### src/rtl/disp_scheduler.sv
// disp_scheduler: picks the time / alarm / peek word for the six-digit display and builds
// the edit blink and ring flash masks. Optional macro DISP_LZ_BLANK_EN blanks a leading-zero hour digit.
module disp_scheduler #(
    parameter int CLK_HZ        = 50_000_000,
    parameter int BLINK_HALF_MS = 250,
    parameter int HOLD_MS       = 3000
) (
    input  logic        clk,
    input  logic        rst_n,
    input  logic [23:0] time_bcd,
    input  logic [23:0] alarm_bcd,
    input  logic [1:0]  set_mode,
    input  logic [1:0]  set_field,
    input  logic        peek_req,
    input  logic        ring,
    output logic [23:0] num,
    output logic [5:0]  blank,
    output logic [1:0]  src,
    output logic        peek_active
);
    localparam int DIV    = CLK_HZ / 1000;
    localparam int PRE_W  = (DIV > 1) ? $clog2(DIV) : 1;
    localparam int BLK_W  = (BLINK_HALF_MS > 1) ? $clog2(BLINK_HALF_MS) : 1;
    localparam int HOLD_W = (HOLD_MS > 1) ? $clog2(HOLD_MS) : 1;

    localparam logic [PRE_W-1:0]  PRE_LAST  = PRE_W'(DIV - 1);
    localparam logic [BLK_W-1:0]  BLK_LAST  = BLK_W'(BLINK_HALF_MS - 1);
    localparam logic [HOLD_W-1:0] HOLD_LAST = HOLD_W'(HOLD_MS - 1);

    typedef enum logic [2:0] {S_TIME, S_EDIT_T, S_EDIT_A, S_PEEK, S_RING} state_t;

    state_t              state_q, state_d;
    logic [PRE_W-1:0]    pre_q, pre_d;
    logic [BLK_W-1:0]    blink_q, blink_d;
    logic                phase_q, phase_d;
    logic [HOLD_W-1:0]   peek_cnt_q, peek_cnt_d;
    logic [1:0]          field_q, field_d;
    logic [23:0]         num_q, num_d;
    logic [5:0]          blank_q, blank_d;
    logic [1:0]          src_q, src_d;
    logic                peek_active_q, peek_active_d;
    logic                tick, peek_done;

    always_comb begin
        tick  = (pre_q == PRE_LAST);
        pre_d = tick ? '0 : pre_q + 1'b1;
        peek_done = (state_q == S_PEEK) && tick && (peek_cnt_q == HOLD_LAST);

        if (ring)                                              state_d = S_RING;
        else if (set_mode == 2'd1)                             state_d = S_EDIT_T;
        else if (set_mode == 2'd2)                             state_d = S_EDIT_A;
        else if (peek_req || (state_q == S_PEEK && !peek_done)) state_d = S_PEEK;
        else                                                   state_d = S_TIME;

        // Any exit from PEEK forgets the timer, so a peek never resumes after RING/EDIT.
        if (state_d != S_PEEK || state_q != S_PEEK || peek_req) peek_cnt_d = '0;
        else if (tick)                                          peek_cnt_d = peek_cnt_q + 1'b1;
        else                                                    peek_cnt_d = peek_cnt_q;

        field_d = set_field;
        blink_d = blink_q;
        phase_d = phase_q;
        if (state_d != state_q || set_field != field_q) begin
            blink_d = '0;
            phase_d = 1'b0;
        end else if (tick) begin
            if (blink_q == BLK_LAST) begin
                blink_d = '0;
                phase_d = ~phase_q;
            end else begin
                blink_d = blink_q + 1'b1;
            end
        end

        num_d         = (state_d == S_EDIT_A || state_d == S_PEEK) ? alarm_bcd : time_bcd;
        peek_active_d = (state_d == S_PEEK);
        case (state_d)
            S_RING:           src_d = 2'd2;
            S_EDIT_A, S_PEEK: src_d = 2'd1;
            default:          src_d = 2'd0;
        endcase

        blank_d = '0;
        if (phase_d) begin
            case (state_d)
                S_RING: blank_d = 6'b111111;
                S_EDIT_T, S_EDIT_A: begin
                    case (set_field)
                        2'd0:    blank_d = 6'b110000;
                        2'd1:    blank_d = 6'b001100;
                        2'd2:    blank_d = 6'b000011;
                        default: blank_d = 6'b000000;
                    endcase
                end
                default: blank_d = '0;
            endcase
        end
`ifdef DISP_LZ_BLANK_EN
        if ((state_d == S_TIME || state_d == S_EDIT_T || state_d == S_RING) && num_d[23:20] == 4'd0)
            blank_d[5] = 1'b1;
`endif
    end

    always_ff @(posedge clk or negedge rst_n) begin
        if (!rst_n) begin
            state_q       <= S_TIME;
            pre_q         <= '0;
            blink_q       <= '0;
            phase_q       <= 1'b0;
            peek_cnt_q    <= '0;
            field_q       <= '0;
            num_q         <= '0;
            blank_q       <= '0;
            src_q         <= '0;
            peek_active_q <= 1'b0;
        end else begin
            state_q       <= state_d;
            pre_q         <= pre_d;
            blink_q       <= blink_d;
            phase_q       <= phase_d;
            peek_cnt_q    <= peek_cnt_d;
            field_q       <= field_d;
            num_q         <= num_d;
            blank_q       <= blank_d;
            src_q         <= src_d;
            peek_active_q <= peek_active_d;
        end
    end

    assign num         = num_q;
    assign blank       = blank_q;
    assign src         = src_q;
    assign peek_active = peek_active_q;
endmodule
### config.mk
export PLATFORM = ihp-sg13g2
export DESIGN_NAME = disp_scheduler
export DESIGN_NICKNAME = d
export VERILOG_FILES = /design/src/rtl/disp_scheduler.sv
export SDC_FILE = /design/constraint.sdc
export NUM_CORES = 1
export LEC_CHECK = 0
export BUFFER_PORTS_ARGS = -buffer_cell sg13g2_buf_2
export CORE_MARGIN = 25
export CORE_UTILIZATION = 30
export CTS_CLUSTER_DIAMETER = 80
export DETAILED_ROUTE_END_ITERATION = 10
export SLEW_MARGIN = 20
export SYNTH_ARGS = -nofsm -noshare
export SYNTH_HDL_FRONTEND = slang
export SYNTH_SLANG_ARGS = --single-unit
export TNS_END_PERCENT = 20
### constraint.sdc
create_clock -name clk -period 4.2 [get_ports clk]
set_clock_uncertainty 0.05 [all_clocks]
set_input_delay 0.63 -clock clk [delete_from_list [all_inputs] [get_ports clk]]
set_output_delay 0.63 -clock clk [all_outputs]
set_load 0.05 [all_outputs]
Word level (Yosys, flattened, before mapping). Cells that the tools add are included. Widths: inputs -> output; s select.

Mux-type cells: 18. Bitwise logic cells: 1. Eq/ne operators: 16. Add/sub/neg operators: 3. Reduce and logical (&&, ||, !) cells: 14.

Operators with widths (number): $mux 12 (2); $mux 24 (1); $mux 8 (3); $pmux 6 s3 (1); $add 16x1->16 const B (1); $eq 16x16->1 const B (1); $mux 16 (1); $add 12x1->12 const B (1); $eq 12x12->1 const B (1); $pmux 6 s2 (1); $eq 3x2->1 const B (3); $add 8x1->8 const B (1); $eq 8x8->1 const B (1); $mux 2 (3); $mux 6 (1); $ne 3x2->1 const B (2); $logic_or 1x1->1 (5); $eq 2x1->1 const B (2); $eq 2x2->1 const B (2); $pmux 2 s2 (1); $reduce_bool 2->1 (2); $reduce_or 2->1 (2); $eq 3x1->1 const B (1); $eq 3x3->1 const B (1); other kinds (8) (12).

Register bits after elaboration: 75. Output and inout port bits: 33. Word-level logic and storage cells: 62.

Depth between registers and ports, before layout.
Depth in word-level cells: 14. Depth in mapped cells: 7. Gate-level depth less buffers: 5.

Worst setup path after synthesis. No wires, ideal clock.

Kind: reg2reg. Start point: reg pre_q[0]. End point: reg num_q[10] (netlist: num[10]). Slack: 2574 ps. Library setup time: 121 ps. Cell stages (with the launch flop): 7. Buffers on the path: 1. Data arrival time: 1454 ps. Cells stage by stage: dfrbpq_1 -> nand4_1 -> nor4_2 -> nand4_1 -> a21oi_2 -> buf_8 -> mux2_1.

Longest elaborated chain between the ends: 13. Elaborated cells on any way between the ends: 14. Classes of those cells: eq/ne: 3; mux: 5; reduce/logical: 6.

RTL lines: from (decl) (line 33) `logic [PRE_W-1:0] pre_q, pre_d;`; from (signal assigned) (line 118) `pre_q <= pre_d;`; $eq 16x16->1 (*) (line 45) `tick = (pre_q == PRE_LAST);`; $logic_and 1x1->1 (*) (2 in series) (line 47) `peek_done = (state_q == S_PEEK) && tick && (peek_cnt_q == HOLD_LAST);`; $logic_not 1->1 (*) (line 52) `else if (peek_req || (state_q == S_PEEK && !peek_done)) state_d = S_PEEK;`; $logic_and 1x1->1 (*) (line 52); $logic_or 1x1->1 (*) (line 52); $mux 2 (*) (line 52); $mux 2 (*) (line 51) `else if (set_mode == 2'd2) state_d = S_EDIT_A;`; $mux 2 (*) (line 50) `else if (set_mode == 2'd1) state_d = S_EDIT_T;`; $mux 3 (*) (line 49) `if (ring) state_d = S_RING;`; $eq 3x2->1 (line 75) `num_d = (state_d == S_EDIT_A || state_d == S_PEEK) ? alarm_bcd : time_bcd;`; $logic_or 1x1->1 (*) (line 75); $mux 24 (*) (line 75); via num_d[10] (line 38) `logic [23:0] num_q, num_d;`; to (signal assigned) (line 123) `num_q <= num_d;`; to (decl) (line 38).

The timed path passes the listed nets; every way through them passes the cells marked *. A chain may end at the register's enable or synchronous reset.

Final worst setup path. Same ends and word-level chain as after synthesis.

==> impl_summary.md <==
Outcome
The flow ran to the end, but the final reports show violations. The checks that failed: max-fanout violations.

Critical path
The reg-to-reg startpoint is pre_q[0]. The kind of capture point of the worst setup path is a flip-flop. The critical path starts at pre_q[0].

The data required time of the critical path is 4.32 ns. The logic depth of the worst register-to-register path is 7. The critical path is of the reg -> reg type. In this run the worst path has a maximum fanout of 8.

The endpoint of the worst-slack reg-to-reg timing path is num[10]. The worst register-to-register path has a setup slack of 1.93 ns. The startpoint class of the critical path is a flip-flop. The most critical setup path has its endpoint at num[10].

STA puts the critical path data arrival time at 2.39 ns.

Power
Dividing total power by cell area gives a power density of 247 mW/mm^2. The combinational power share is 6.4%. The net switching power is 311 uW.

Per report_power, the sequential group accounts for 49.8% of the total. The worst-case IR drop observed on VDD is 0.00267 V. The total leakage power is 770 nW. In this run switching power makes up 16.8% of total power. Cell internal power was estimated by the tool at 1.54 mW.

The clock network burns 43.9% of the power.

Yosys
Ranked by total cell area, the synthesized netlist is headed by sg13g2_dfrbpq_1 58%, sg13g2_xnor2_1 7.1%, sg13g2_mux2_1 6.5%. The largest area contributor in the synthesized netlist is sg13g2_dfrbpq_1. The number of warnings printed during yosys synthesis is 1.

In this run the mean area of a mapped cell was 20.1 um^2. Of the post-synthesis cell area, the dominant cell type holds 58.2%. The post-synthesis cell count is 293. For this run, the register share of the synthesized area comes to 58.2%. The prevailing post-synth register cell is sg13g2_dfrbpq_1. The number of nets produced by synthesis is 349. By count the netlist is led by 70 x sg13g2_dfrbpq_1, 29 x sg13g2_xnor2_1, 24 x sg13g2_nor2_1.

The cell area that synthesis handed to floorplanning was 0.00589 mm^2. The cell with the most instances after synthesis is sg13g2_dfrbpq_1. Counting flops and latches in the post-synthesis netlist gives 70. Counting distinct cell types in the post-synthesis netlist gives 27.

Clocking
After clock tree synthesis, the clock-pin slew on the worst setup and hold paths is 0.03 ns. The sink count of the clock tree is 70. The H-tree was split into 4 levels. The number of gates resized after CTS was 0.

TritonCTS built the clock tree. The clock reaches the later pin of the worst-skew pair after 0.29 ns. Post-CTS timing repair inserted 0 buffers for setup. Clock tree synthesis inserted a total of 17 buffers.

The hold buffer count at cts is 0. The maximum count of clock buffers along a single path is 2. The root buffer cell chosen for the clock tree is sg13g2_buf_8.

Detailed routing
The routed design has 11700 um of wire. The length of routed Metal3 wiring is 5850 um. Dividing the detail-routed via count by the number of cells gives 5.75. For this run, design rule violations remaining after detail routing come to 0. The Metal4 wire length is 29 um. The first detailed-routing pass ran for 4 iterations. After detailed routing, the average wire length per cell comes to 28.4 um. The via total after detailed routing is 2374. The count of nets left with antenna violations once routing finished came out at 0. The first-iteration detailed-routing DRC count is 82. The sum of routed wire segments on Metal2 is 5840 um.

Floorplanning
The I/O pin total is 89. The total area inside the core boundary comes to 0.0190 mm^2. The placement row count is 36. The die covers 0.0362 mm^2.

The x dimension of the die is 190 um. The chip height is 190 um. The starting utilization of the core area is 31.0%. The count of inserted tapcells is 0.

Final layout
The fill cell total of the finished layout is 1149. Compared with the post-synthesis result, the final layout area differs by 27.2%. The post-layout utilization of the core is 39.4%. The finished cells cover 0.00750 mm^2. The net count reported at finish is 461.

The share of final-layout standard cells stronger than drive strength 1 is 27.1%. The repair_antennas step left the layout with diodes totalling 0.

Global route
The via count of the first global-routing pass is 2593. The final global-route overflow total is 0. The first-pass GRT wire length is 18200 um. Entering global routing, the biggest net connects 17 pins.

The initial antenna violation count is 0. The combined global-route utilization of all metal layers is 4.54%.

Placement
Routability-driven placement finished with a final weighted congestion of 0.589. The half-perimeter wire length after detailed placement is 9250 um. The cell area after placement is 0.00669 mm^2.

Port buffering added 88 buffers.

Hold path
The type of the tightest min-delay check is reg -> reg. The cell depth of the worst hold path is 1.

STA
The shortest period the worst path allows is 2.27 ns. The final worst-path cycle share is 54.0%. The total negative setup slack is 0 ns. The count of endpoints failing hold in the final timing report is 0.

The total setup violations reported at the end of the flow is 0. The max-fanout violation count is 1. The worst relative slew slack is 82.6%. The maximum clock frequency is 441 MHz. Setup repair after global routing left no endpoint under its margin. The transition time of the tightest slew-check pin is 0.437 ns. The number of slew-limit violations in the final report is 0.

Run
The max-capacitance violation count is 0.
## layout make-up
class	count	area [um^2]	area share, %
Timing Repair Buffer	108	943	12.6
Clock buffer	17	749	10.0
Multi-Input combinational cell	195	2250	30.0
Inverter	13	70.8	0.944
Sequential cell	70	3430	45.7
Clock inverter	10	54.4	0.726
## per-stage QoR
stage          total power [mW]  worst slack [ns]  hold WS, ns  std cells
2_1_floorplan             0.996              2.57        0.214        293
3_3_place_gp               1.04              2.01        0.227        386
3_5_place_dp               1.05              1.90        0.235        386
4_1_cts                    1.87              1.89        0.243        413
5_1_grt                    1.90              1.73        0.255        413
6_report                   1.85              1.93        0.244        413
## layer usage
layer | vias up | share of wire [%] | global-route usage [%]
Metal5 | - | 0 | 0
Metal4 | 0 | 0.25 | 0
Metal3 | 8 | 50 | 8.11
Metal2 | 1071 | 50 | 10.2
Metal1 | 1295 | - | -
## worst min-delay path by stage
stage | from | end | slack (ns)
floorplan | pre_q[11] | pre_q[11] | 0.21
global placement | pre_q[11] | pre_q[11] | 0.23
detailed placement | pre_q[11] | pre_q[11] | 0.23
CTS | pre_q[11] | pre_q[11] | 0.24
global route | pre_q[11] | pre_q[11] | 0.25
finish | pre_q[11] | pre_q[11] | 0.24
## kinds of logic after synthesis
logic type | after synthesis | synth area share, %
AND/OR/NAND/NOR | 120 | 18.7
flip-flops | 70 | 58.2
XOR/XNOR | 37 | 9.11
buffers and inverters | 28 | 3.63
multiplexers | 26 | 8.16
AO/OA/AOI/OAI | 12 | 2.22
## layout by cell type (no fill, tap or decap)
| cell | instances |
|---|---|
| sg13g2_buf_2 | 88 |
| sg13g2_dfrbpq_1 | 70 |
| sg13g2_xnor2_1 | 29 |
| sg13g2_nor2_1 | 24 |
| sg13g2_inv_1 | 23 |
| sg13g2_mux2_1 | 21 |
| sg13g2_buf_1 | 20 |
| sg13g2_nor3_1 | 18 |
| sg13g2_nor4_1 | 17 |
| sg13g2_buf_16 | 16 |
| sg13g2_nand2_1 | 15 |
| sg13g2_nand3_1 | 10 |
| sg13g2_nand4_1 | 9 |
| sg13g2_xor2_1 | 8 |
| sg13g2_or2_1 | 7 |
| sg13g2_nor2b_1 | 7 |
| sg13g2_a21oi_1 | 6 |
| sg13g2_mux2_2 | 5 |
| sg13g2_nand2b_1 | 4 |
| sg13g2_a221oi_1 | 3 |
| sg13g2_and2_1 | 3 |
| sg13g2_or4_1 | 3 |
| sg13g2_o21ai_1 | 2 |
| sg13g2_nor4_2 | 1 |
| sg13g2_a21oi_2 | 1 |
| sg13g2_or3_1 | 1 |
| sg13g2_nand3b_1 | 1 |
| sg13g2_buf_8 | 1 |
## power groups by stage
stage | sequential [mW] | combinational, mW | clock (mW)
4_1_cts | 0.920 | 0.119 | 0.827
3_3_place_gp | 0.927 | 0.118 | 0
5_1_grt | 0.921 | 0.126 | 0.853
6_report | 0.920 | 0.118 | 0.812
2_1_floorplan | 0.960 | 0.0361 | 0
3_5_place_dp | 0.927 | 0.119 | 0
## flip-flops by register name (all words and copies together), names as in the netlist
signal / cells
blank: 3
blink_q: 8
field_q: 2
num: 24
peek_active: 1
peek_cnt_q: 12
phase_q: 1
pre_q: 16
src: 1
state_q: 2
## worst max-delay path, cell delays in order, from the launching register on
cell,delay (ns)
sg13g2_dfrbpq_1,0.23
sg13g2_nand4_1,0.32
sg13g2_nor4_2,0.23
sg13g2_nand4_1,0.34
sg13g2_a21oi_2,0.27
sg13g2_buf_1,0.23
sg13g2_buf_1,0.25
sg13g2_mux2_1,0.21
No activity file was read; power rests on OpenSTA's default activity.
